==> src/rtl/mult_div_unit_if.sv <==
// Operand/result bundle between the control unit and the multiply/divide unit.
// Latency: none (wires only).
// Backpressure: none; the control unit watches busy/done and stalls itself.
interface mult_div_unit_if #(
  parameter int WIDTH = 32
);
  logic             start;
  logic             op;
  logic [WIDTH-1:0] A;
  logic [WIDTH-1:0] B;
  logic [WIDTH-1:0] Hi;
  logic [WIDTH-1:0] Lo;
  logic             busy;
  logic             done;
  logic             div_by_zero;

  // Control-unit side: issues requests, reads results.
  modport master (
    output start, op, A, B,
    input  Hi, Lo, busy, done, div_by_zero
  );

  // Arithmetic-unit side.
  modport slave (
    input  start, op, A, B,
    output Hi, Lo, busy, done, div_by_zero
  );
endinterface

==> src/rtl/mult_div_unit.sv <==
// Multicycle signed mult/div (shift-add / restoring), results held in Hi/Lo.
// Latency: 33 cycles start-to-done; divide by zero answers in 1 cycle.
// Backpressure: none; start is ignored while busy, with no queueing.
module mult_div_unit #(
  parameter int WIDTH = 32
) (
  input  logic              clock,
  input  logic              reset,
  mult_div_unit_if.slave    bus
);
  localparam int            CW   = $clog2(WIDTH);
  localparam logic [CW-1:0] LAST = CW'(WIDTH - 1);

  typedef enum logic [1:0] {S_IDLE, S_CALC, S_FINISH} state_t;

  state_t               state_q, state_d;
  logic                 op_q, op_d;
  logic                 sgn_q, sgn_d;    // product / quotient sign
  logic                 rsgn_q, rsgn_d;  // remainder sign (follows dividend)
  logic [WIDTH-1:0]     opnd_q, opnd_d;  // multiplicand or divisor magnitude
  logic [2*WIDTH-1:0]   acc_q, acc_d;    // product, or remainder:quotient
  logic [CW-1:0]        cnt_q, cnt_d;
  logic [WIDTH-1:0]     hi_q, hi_d, lo_q, lo_d;
  logic                 done_q, done_d, dbz_q, dbz_d;
  logic                 busy;

  logic                 dbz_req;
  logic [WIDTH-1:0]     a_mag, b_mag;
  logic [WIDTH:0]       mul_sum;
  logic [2*WIDTH:0]     shifted;
  logic [WIDTH:0]       trial;
  logic [2*WIDTH-1:0]   prod_fix;

  assign dbz_req = bus.start && bus.op && (bus.B == '0);

  // State register and datapath registers; reset aborts any operation.
  always_ff @(posedge clock or negedge reset) begin
    if (!reset) begin
      state_q <= S_IDLE;
      op_q    <= 1'b0;
      sgn_q   <= 1'b0;
      rsgn_q  <= 1'b0;
      opnd_q  <= '0;
      acc_q   <= '0;
      cnt_q   <= '0;
      hi_q    <= '0;
      lo_q    <= '0;
      done_q  <= 1'b0;
      dbz_q   <= 1'b0;
    end else begin
      state_q <= state_d;
      op_q    <= op_d;
      sgn_q   <= sgn_d;
      rsgn_q  <= rsgn_d;
      opnd_q  <= opnd_d;
      acc_q   <= acc_d;
      cnt_q   <= cnt_d;
      hi_q    <= hi_d;
      lo_q    <= lo_d;
      done_q  <= done_d;
      dbz_q   <= dbz_d;
    end
  end

  // Next-state logic: divide by zero is answered without leaving IDLE.
  always_comb begin
    state_d = state_q;
    case (state_q)
      S_IDLE:   if (bus.start && !dbz_req) state_d = S_CALC;
      S_CALC:   if (cnt_q == LAST)         state_d = S_FINISH;
      S_FINISH:                            state_d = S_IDLE;
      default:                             state_d = S_IDLE;
    endcase
  end

  // FSM outputs.
  always_comb begin
    busy = (state_q != S_IDLE);
  end

  // Datapath: operand capture, one shift-add or restoring step per cycle, sign fix-up.
  always_comb begin
    op_d    = op_q;
    sgn_d   = sgn_q;
    rsgn_d  = rsgn_q;
    opnd_d  = opnd_q;
    acc_d   = acc_q;
    cnt_d   = cnt_q;
    hi_d    = hi_q;
    lo_d    = lo_q;
    done_d  = 1'b0;
    dbz_d   = 1'b0;

    // The most negative value negates to itself, which read unsigned is exactly 2^(WIDTH-1).
    a_mag   = bus.A[WIDTH-1] ? -bus.A : bus.A;
    b_mag   = bus.B[WIDTH-1] ? -bus.B : bus.B;
    mul_sum = {1'b0, acc_q[2*WIDTH-1:WIDTH]} + {1'b0, (acc_q[0] ? opnd_q : '0)};
    shifted = {acc_q, 1'b0};
    trial   = shifted[2*WIDTH:WIDTH] - {1'b0, opnd_q};
    prod_fix = sgn_q ? -acc_q : acc_q;

    case (state_q)
      S_IDLE: begin
        if (bus.start) begin
          if (dbz_req) begin
            done_d = 1'b1;
            dbz_d  = 1'b1;
          end else begin
            op_d   = bus.op;
            sgn_d  = bus.A[WIDTH-1] ^ bus.B[WIDTH-1];
            rsgn_d = bus.A[WIDTH-1];
            cnt_d  = '0;
            opnd_d = bus.op ? b_mag : a_mag;
            acc_d  = {{WIDTH{1'b0}}, (bus.op ? a_mag : b_mag)};
          end
        end
      end
      S_CALC: begin
        cnt_d = cnt_q + 1'b1;
        if (!op_q) begin
          acc_d = {mul_sum, acc_q[WIDTH-1:1]};
        end else if (!trial[WIDTH]) begin
          acc_d = {trial[WIDTH-1:0], shifted[WIDTH-1:1], 1'b1};
        end else begin
          acc_d = shifted[2*WIDTH-1:0];
        end
      end
      S_FINISH: begin
        done_d = 1'b1;
        if (!op_q) begin
          hi_d = prod_fix[2*WIDTH-1:WIDTH];
          lo_d = prod_fix[WIDTH-1:0];
        end else begin
          lo_d = sgn_q  ? -acc_q[WIDTH-1:0]       : acc_q[WIDTH-1:0];
          hi_d = rsgn_q ? -acc_q[2*WIDTH-1:WIDTH] : acc_q[2*WIDTH-1:WIDTH];
        end
      end
      default: ;
    endcase
  end

  assign bus.Hi          = hi_q;
  assign bus.Lo          = lo_q;
  assign bus.busy        = busy;
  assign bus.done        = done_q;
  assign bus.div_by_zero = dbz_q;
endmodule

==> src/flat_wrapper.sv <==
// flat-port wrapper written by rule: the top's interface ports become plain ports
module mult_div_unit_flat 
#(
  parameter int WIDTH = 32
)
  (clock, reset, bus_start, bus_op, bus_A, bus_B, bus_Hi, bus_Lo, bus_busy, bus_done, bus_div_by_zero);
  mult_div_unit_if #(.WIDTH(WIDTH)) bus_i ();
  input  logic clock;
  input  logic reset;
  input wire logic [$bits(bus_i.start)-1:0] bus_start;
  input wire logic [$bits(bus_i.op)-1:0] bus_op;
  input wire logic [$bits(bus_i.A)-1:0] bus_A;
  input wire logic [$bits(bus_i.B)-1:0] bus_B;
  output wire logic [$bits(bus_i.Hi)-1:0] bus_Hi;
  output wire logic [$bits(bus_i.Lo)-1:0] bus_Lo;
  output wire logic [$bits(bus_i.busy)-1:0] bus_busy;
  output wire logic [$bits(bus_i.done)-1:0] bus_done;
  output wire logic [$bits(bus_i.div_by_zero)-1:0] bus_div_by_zero;
  assign bus_i.start = bus_start;
  assign bus_i.op = bus_op;
  assign bus_i.A = bus_A;
  assign bus_i.B = bus_B;
  assign bus_Hi = bus_i.Hi;
  assign bus_Lo = bus_i.Lo;
  assign bus_busy = bus_i.busy;
  assign bus_done = bus_i.done;
  assign bus_div_by_zero = bus_i.div_by_zero;
  mult_div_unit #(.WIDTH(WIDTH)) u_core (.clock(clock), .reset(reset), .bus(bus_i));
endmodule
==> config.mk <==
export PLATFORM = asap7
export DESIGN_NAME = mult_div_unit_flat
export DESIGN_NICKNAME = d
export VERILOG_FILES = /design/src/rtl/mult_div_unit_if.sv /design/src/rtl/mult_div_unit.sv /design/src/flat_wrapper.sv
export SDC_FILE = /design/constraint.sdc
export NUM_CORES = 1
export LEC_CHECK = 0
export BUFFER_PORTS_ARGS = -buffer_cell BUFx2_ASAP7_75t_R
export CORE_ASPECT_RATIO = 1.4
export CORE_MARGIN = 0.75
export CORE_UTILIZATION = 43
export CORNER = BC
export CTS_BUF_LIST = BUFx16f_ASAP7_75t_R
export DETAILED_ROUTE_END_ITERATION = 7
export PLACE_DENSITY = 0.73
export SLEW_MARGIN = 5
export SYNTH_ARGS = -nofsm -noshare
export SYNTH_HDL_FRONTEND = slang
export SYNTH_SLANG_ARGS = --single-unit
==> constraint.sdc <==
# times in ps, capacitances in fF
create_clock -name clock -period 430 [get_ports clock]
set_clock_uncertainty 10 [all_clocks]
set_input_delay 21.5 -clock clock [delete_from_list [all_inputs] [get_ports clock]]
set_output_delay 21.5 -clock clock [all_outputs]
set_load 2 [all_outputs]
After elaboration in Yosys (flattened, before gate mapping) --
Cells that the tools add are included.
Word-level totals: flip-flop bits (word level) 172, bits in latches 0, memory bits (writable) 0, memory bits (read-only) 0, input port bits 68, word-level logic and storage cells 64, memories kept 0
Cells by class: $add $sub $neg 8, $mul 0, div/mod/pow operators 0, order comparisons 0, eq/ne operators 7, shift-type cells 0, multiplexer cells 25, bitwise logic cells 2, reduce and logical (&&, ||, !) cells 11
Operators with widths (number):
- 64-bit two-way mux | 5
- 32-bit two-way mux | 9
- 32-bit negation | 4
- 64-bit one-hot mux with 2 select lines | 1
- 64-bit negation | 1
- 32-bit by 32-bit adder with 33-bit output | 1
- 33-bit by 32-bit subtractor with 33-bit output | 1
- 32-bit zero test | 1
- 5-bit two-way mux | 2
- 5-bit one-hot mux with 2 select lines | 1
- 3-bit AND reduction | 2
- 5-bit by 1-bit adder with 5-bit output, second input constant | 1
- 5-bit equality test, second input constant | 1
- 2-bit two-way mux | 2
- 2-bit by 1-bit inequality test with 1-bit output, second input constant | 2
- 2-bit inequality test, second input constant | 2
- 2-bit one-hot mux with 2 select lines | 1
- 2-bit nonzero test | 2
- 1-bit logical AND | 3
- 1-bit two-way mux | 3
- 2-bit by 1-bit equality test with 1-bit output, second input constant | 1
- 2-bit equality test, second input constant | 1
- 2-bit zero test | 1
- 1-bit one-hot mux with 2 select lines | 1
- other kinds (4) | 4

Depth between registers and ports, before layout --
Gate-level depths: netlist (run 1).
depth after elaboration 6, mapped depth 18, gate-level depth less buffers 12

Worst setup path after synthesis (run 1) --
Ideal clock, no wire load.
path type flip-flop to flip-flop, start point register u_core.acc_q[0], end point register u_core.acc_q[61], setup time 14.9 ps, arrival 421.1 ps, required time 405.1 ps, slack -16.0 ps, cell stages (with the launch flop) 19, buffers on the path 6, cell sequence DFFASRHQNx1 BUFx2 BUFx2 BUFx2 BUFx2 BUFx2 BUFx2 OR2x2 FAx1 INVx1 AO21x1 AO221x1 AO31x2 AO31x2 OA21x2 OAI21x1 AO221x1 XOR2x2 AO221x1
Between the ends: word-level cells in the longest chain between the ends 4
RTL lines:
- start, declared | RTL line mult_div_unit.sv:21 | logic [2*WIDTH-1:0] acc_q, acc_d;
- start signal, assigned | RTL line mult_div_unit.sv:44 | acc_q <= '0;
- start signal, assigned | RTL line mult_div_unit.sv:56 | acc_q <= acc_d;
- 32-bit two-way mux | RTL line mult_div_unit.sv:97 | mul_sum = {1'b0, acc_q[2*WIDTH-1:WIDTH]} + {1'b0, (acc_q[0] ? opnd_q : '0)};
- 32-bit by 32-bit adder with 33-bit output | RTL line mult_div_unit.sv:97
- 64-bit two-way mux | RTL line mult_div_unit.sv:120 | if (!op_q) begin
- 64-bit one-hot mux with 2 select lines | RTL line mult_div_unit.sv:102 | case (state_q)
No other way between the ends. A chain may end at the register's enable or synchronous reset.

Worst setup path in the final report (run 1) --
start point register u_core.opnd_q[0], end point register u_core.acc_q[42]
Between the ends: word-level cells in the longest chain between the ends 4, elaborated cells on any way between the ends 6
RTL lines:
- start, declared | RTL line mult_div_unit.sv:20 | logic [WIDTH-1:0] opnd_q, opnd_d;
- start signal, assigned | RTL line mult_div_unit.sv:55 | opnd_q <= opnd_d;
- 33-bit by 32-bit subtractor with 33-bit output / 32-bit two-way mux (equally long branches) | RTL line mult_div_unit.sv:99, mult_div_unit.sv:97
- 64-bit two-way mux / 32-bit by 32-bit adder with 33-bit output (equally long branches) | RTL line mult_div_unit.sv:122, mult_div_unit.sv:97
- 64-bit two-way mux * | RTL line mult_div_unit.sv:120
- 64-bit one-hot mux with 2 select lines * | RTL line mult_div_unit.sv:102
Every way passes the cells marked *; elsewhere a longest branch is shown, timed or not.

==> results.sh, run 1 <==
export IMPL_run_status="complete, no violations"
export IMPL_cts_resized=0
export IMPL_worstPathRequired_ps=453
export IMPL_wl_mm=7.51
export IMPL_start_kind="flip-flop"
export IMPL_place_ws_ps=42.9
export IMPL_syn_to_final_growth_pct=9.71
export IMPL_wl_per_cell_um=2.81
export IMPL_clk_path_buf_depth=2
export IMPL_crit_fanout=10
export IMPL_cts_hold_buf=19
export IMPL_grt_pass1_vias=19806
export IMPL_yosys_warnings=1
export IMPL_grt_max_degree=76
export IMPL_drt_iter0_drc=584
export IMPL_track_usage=0.126
export IMPL_finalSetupViolations=0
export IMPL_setup_ws_ps=27.0
export IMPL_placedCellCount=2622
export IMPL_dieArea_um2=711
export IMPL_h_tree_depth=4
export IMPL_tightest_slew_ps=217
export IMPL_ir_worst_vdd_mv=9.17
export IMPL_die_w_um=22.8
export IMPL_wl_m2_mm=2.34
export IMPL_drv_slew=0
export IMPL_synthSimpleGateAreaFrac=0.243
export IMPL_yosysTopAreaCellShare=0.240
export IMPL_synth_most_common_cell="AO21x1"
export IMPL_p_leak_nw=189
export IMPL_slew_headroom=0.322
export IMPL_synthCells=2212
export IMPL_rsz0062_at_grt="no"
export IMPL_grt_ovfl_total=0
export IMPL_post_route_period_util=0.937
export IMPL_crit_slowest_cell="AOI221x1"
export IMPL_core_rowCount=109
export IMPL_tns_ps=0
export IMPL_cts_tree="built"
export IMPL_synth_adder_area_share=0.0194
export IMPL_synth_area_top_cells="DFFASRHQNx1 (24%), XNOR2x2 (13%), AO21x1 (7.6%)"
export IMPL_drtAntennaViolNets=0
export IMPL_cts_sinks=172
export IMPL_post_cts_setup_buffers=0
export IMPL_end_kind="flip-flop"
export IMPL_path_class="flip-flop to flip-flop"
export IMPL_drc_errors=0
export IMPL_cts_buffers=17
export IMPL_initial_core_util=0.435
export IMPL_routed_wl_m3_mm=4.05
export IMPL_path_cells="INVx1 > AND2x2 > FAx1 > MAJx2 > OA211x2 > OA21x2 > OAI21x1 > AO211x2 > AOI221x1 > BUFx3 > NOR2x1 > XNOR2x2 > AO21x1"
export IMPL_coreArea_um2=625
export IMPL_synth_compound_area_frac=0.264
export IMPL_gp_congestion=0.615
export IMPL_synth_comb_area_leader="compound AO/OA/AOI/OAI gates"
export IMPL_io_buffers=134
export IMPL_max_freq_ghz=2.48
export IMPL_p_per_area_nw_per_um2=28400
export IMPL_slowest_delay_ps=59
export IMPL_synth_area_um2=272
export IMPL_grt_pass1_wl_mm=11.1
export IMPL_yosysTopAreaCell="DFFASRHQNx1"
export IMPL_drive_above_1_share=0.448
export IMPL_maxCapViolCount=0
export IMPL_chipHeight_um=31.3
export IMPL_diodes=0
export IMPL_ys_top_cells_by_count="AO21x1 (235), XNOR2x2 (225), AND2x2 (180)"
export IMPL_io_pins=135
export IMPL_fin_crit_ps=403
export IMPL_vias_per_cell=8.31
export IMPL_n_fill_cell=3155
export IMPL_clk_latency_ps=53
export IMPL_hold_ws_ps=6.63
export IMPL_async_reset_ff_frac=1.00
export IMPL_yosys_register_bits=172
export IMPL_synth_cell_types=47
export IMPL_hp_class="input port to asynchronous set/reset pin"
export IMPL_hold_viol=0
export IMPL_dp_hpwl_mm=5.86
export IMPL_clk_pin_slew_worst_paths_ps=11
export IMPL_synthFlopType="DFFASRHQNx1"
export IMPL_fin_cells=2673
export IMPL_dr_pass1_iters=5
export IMPL_nets=2512
export IMPL_clockRootBuffer="BUFx16f"
export IMPL_arrival_ps=426
export IMPL_synth_avg_cell_area_um2=0.123
export IMPL_synth_yosys_seq_area_share=0.240
export IMPL_num_vias=22206
export IMPL_synthXorXnorAreaFrac=0.155
export IMPL_m4_length_um=644
## cells in the final DEF, fill, tap and decap left out, types with 67 or more instances in the layout
cell	instances
AND2x2	180
AND3x1	91
AO21x1	235
BUFx2	152
BUFx3	67
DFFASRHQNx1	172
INVx1	172
NAND2x1	115
OA211x2	91
OA21x2	143
OR2x2	80
OR3x1	97
TIEHIx1	172
XNOR2x2	225
## critical path, delay by kind of cell, from the launching register on
family                   cells  cell delay, ps
AO/OA/AOI/OAI                6             166
flip-flops                   1              56
buffers and inverters        2              51
adder cells (fa/ha/maj)      2              46
AND/OR/NAND/NOR              2              29
XOR/XNOR                     1              21
## layer usage
metal  up-vias  track usage  share of wire
M6           2            0        0.00080
M5          10       0.0549          0.062
M3        1656        0.283           0.54
M4         253       0.0175          0.086
M2       12308        0.251           0.31
M7           -            0        0.00027
M1        7977            -              -
## worst paths after layout
kind                                  startpoint                     end  slack, ps  depth (start not counted)
max in group asynchronous                  reset        u_core.acc_q[60]        318                          5
worst min-delay path                       reset        u_core.acc_q[21]          7                          4
min in group clock                     bus_B[30]  u_core.bus.div_by_zero          7                          4
worst max register to register  u_core.opnd_q[0]        u_core.acc_q[42]         27                         13
worst min register to register   u_core.cnt_q[4]       u_core.state_q[1]         38                          2
worst max-delay path            u_core.opnd_q[0]        u_core.acc_q[42]         27                         13
## metrics by stage
step	area (um2)	total power, mW	util
6_report	298	8.48	0.478
4_1_cts	298	8.41	0.478
3_3_place_gp	289	7.63	0.462
2_1_floorplan	279	6.91	-
5_1_grt	298	8.67	0.478
3_5_place_dp	289	7.69	0.462
## flip-flops by register name, summed over array words and instances (netlist names)
name	count
u_core.acc_q	64
u_core.bus.Hi	32
u_core.bus.Lo	32
u_core.opnd_q	32
u_core.cnt_q	5
u_core.state_q	2
u_core.bus.div_by_zero	1
u_core.bus.done	1
u_core.op_q	1
u_core.rsgn_q	1
u_core.sgn_q	1
## layout make-up
class                   count  area, um2  share of cell area
tie cells                 172       7.52              0.0252
well taps                 218       6.36              0.0213
inverters                 173       7.58              0.0254
repair buffers            226       18.0              0.0602
clock buffers              17       5.45              0.0183
clock inverters            15       2.99              0.0100
multi-input cells        1680        185               0.621
flip-flops and latches    172       65.2               0.219
## cell families after synthesis
group,count (synthesis)
simple gates,725
compound gates,653
buf+inv,359
xor+xnor,263
flops,172
fa+ha+maj,39
other cells,1
## power breakdown
part / leakage (nW) / internal (mW) / switching (mW) / total (mW)
clock: 6.77 / 0.389 / 0.311 / 0.700
sequential: 19.2 / 0.960 / 0.426 / 1.39
combinational: 163 / 3.54 / 2.85 / 6.39
Power figures use the tool's default switching activity.
==> run 2: changes to the inputs <==
Settings changed: CORE_MARGIN 0.75 to 1.
==> run 2 against run 1 <==
Sequential cell count did not move. Die area grew 3.8%. Total power is 0.26% higher. Register-to-register slack better by 9 ps. Utilization about the same. Final cell count up 0.30%. Fmax rose by 2.3%. Final area about the same. Sequential power is essentially flat. Non-clock buffer count increased by 8. Largest cell class unchanged. Highest routed layer unchanged.
==> results.sh, run 2 (synthesis results as in run 1) <==
export IMPL_m4_length_um=673
export IMPL_clk_path_buf_depth=2
export IMPL_h_tree_depth=4
export IMPL_cts_buffers=17
export IMPL_drt_iter0_drc=590
export IMPL_initial_core_util=0.435
export IMPL_tightest_slew_ps=188
export IMPL_arrival_ps=425
export IMPL_maxCapViolCount=0
export IMPL_run_status="complete, no violations"
export IMPL_die_w_um=23.3
export IMPL_track_usage=0.121
export IMPL_drv_slew=0
export IMPL_clk_latency_ps=59
export IMPL_grt_ovfl_total=0
export IMPL_drtAntennaViolNets=0
export IMPL_drc_errors=0
export IMPL_ir_worst_vdd_mv=11.5
export IMPL_slew_headroom=0.412
export IMPL_routed_wl_m3_mm=4.04
export IMPL_top_register="u_core.acc_q"
export IMPL_layout_commonest_cell="AO21x1"
export IMPL_cts_sinks=172
export IMPL_grt_pass1_vias=19793
export IMPL_p_leak_nw=190
export IMPL_nets=2520
export IMPL_dp_hpwl_mm=5.96
export IMPL_num_vias=22278
export IMPL_holdPathStages=4
export IMPL_cts_tree="built"
export IMPL_drive_above_1_share=0.449
export IMPL_dieArea_um2=738
export IMPL_clockRootBuffer="BUFx16f"
export IMPL_placedCellCount=2630
export IMPL_hp_class="input port to flip-flop"
export IMPL_crit_fanout=12
export IMPL_core_rowCount=109
export IMPL_chipHeight_um=31.8
export IMPL_fin_crit_ps=394
export IMPL_syn_to_final_growth_pct=9.81
export IMPL_p_per_area_nw_per_um2=28500
export IMPL_finalSetupViolations=0
export IMPL_dr_pass1_iters=4
export IMPL_hp_start="bus_A[15]"
export IMPL_grt_pass1_wl_mm=11.2
export IMPL_grt_max_degree=71
export IMPL_r2r_worst_path_cells=11
export IMPL_vias_per_cell=8.31
export IMPL_regToRegEndpoint="u_core.acc_q[45]"
export IMPL_max_freq_ghz=2.54
export IMPL_n_fill_cell=3111
export IMPL_wl_per_cell_um=2.83
export IMPL_hold_viol=0
export IMPL_io_buffers=134
export IMPL_clk_pin_slew_worst_paths_ps=14
export IMPL_place_ws_ps=46.0
export IMPL_diodes=0
export IMPL_end_kind="flip-flop"
export IMPL_reg2reg_from="u_core.acc_q[35]"
export IMPL_wl_m2_mm=2.38
export IMPL_post_route_period_util=0.916
export IMPL_tns_ps=0
export IMPL_io_pins=135
export IMPL_coreArea_um2=625
export IMPL_placed_area_um2=290
export IMPL_start_kind="flip-flop"
export IMPL_reg2reg_slack_ps=36
export IMPL_rsz0062_at_grt="no"
export IMPL_worstPathRequired_ps=461
export IMPL_fin_cells=2681
export IMPL_wl_mm=7.59
export IMPL_fin_total_pwr_mw=8.50
export IMPL_hold_path_end="u_core.opnd_q[15]"
export IMPL_stdcell_area_um2=299
export IMPL_gp_congestion=0.640
export IMPL_setup_ws_ps=36.2
export IMPL_path_class="flip-flop to flip-flop"
export IMPL_largest_register_ffs=64
export IMPL_final_cell_mix="AO21x1 (235), XNOR2x2 (225), AND2x2 (180)"
[run 2: changes by cell type in the layout (fill, tap and decap cells not counted), moves of 2 or more]
cell / before / now
BUFx6f: 7 / 12
BUFx3: 67 / 70
CKINVDCx5p33: 2 / 0
INVx1: 172 / 174
INVx2: 5 / 3
[run 2: routing by layer]
layer  part of all wire  GRT usage  vias up
M7               0.0022    0.00242        -
M6                    0          0        2
M5                0.063     0.0509        4
M4                0.089     0.0192      255
M3                 0.53      0.270     1663
M2                 0.31      0.245    12361
M1                    -          -     7993
[run 2: critical path, cell delays in order (launching register included)]
cell         delay, ps
DFFASRHQNx1         73
XNOR2x2             36
AND2x2              14
OA211x2             27
OA21x2              25
OAI21x1             19
AO211x2             25
AO221x1             36
BUFx3               30
AND2x2              19
XNOR2x2             24
AO222x2             30
[run 2: cell type report]
class | count | area, um2 | share of cell area
Tie cell | 172 | 7.52 | 0.0252
Sequential cell | 172 | 65.2 | 0.218
Clock inverter | 15 | 2.26 | 0.00757
Inverter | 173 | 7.58 | 0.0254
Timing Repair Buffer | 234 | 19.0 | 0.0635
Tap cell | 218 | 6.36 | 0.0213
Clock buffer | 17 | 5.45 | 0.0183
Multi-Input combinational cell | 1680 | 185 | 0.620
[run 2: worst max-delay path by stage]
stage | from | to | cells past startpoint
after global placement | bus_B[0] | u_core.opnd_q[15] | 10
after CTS | u_core.acc_q[35] | u_core.acc_q[45] | 11
after floorplan | u_core.acc_q[0] | u_core.acc_q[61] | 18
after global routing | u_core.acc_q[35] | u_core.acc_q[45] | 11
final | u_core.acc_q[35] | u_core.acc_q[45] | 11
after detailed placement | bus_B[0] | u_core.opnd_q[15] | 10
[run 2: stage by stage]
| stage | util | hold slack [ps] |
|---|---|---|
| final | 0.478 | 5.95 |
| after global routing | 0.478 | 4.12 |
| after CTS | 0.478 | 0.0528 |
| after detailed placement | 0.464 | 33.4 |
| after global placement | 0.464 | 34.6 |
| after floorplan | - | -5.40 |
[run 2: repair_timing]
item,in CTS,in global routing
hold buffers,19,0
setup buffers,0,0
gates resized for setup,0,0
hold endpoints to repair,70,0
setup endpoints to repair,0,0
[run 2: power breakdown]
group	internal (mW)	switching (mW)
clock	0.387	0.298
combinational	3.56	2.86
sequential	0.960	0.430
total	4.91	3.59
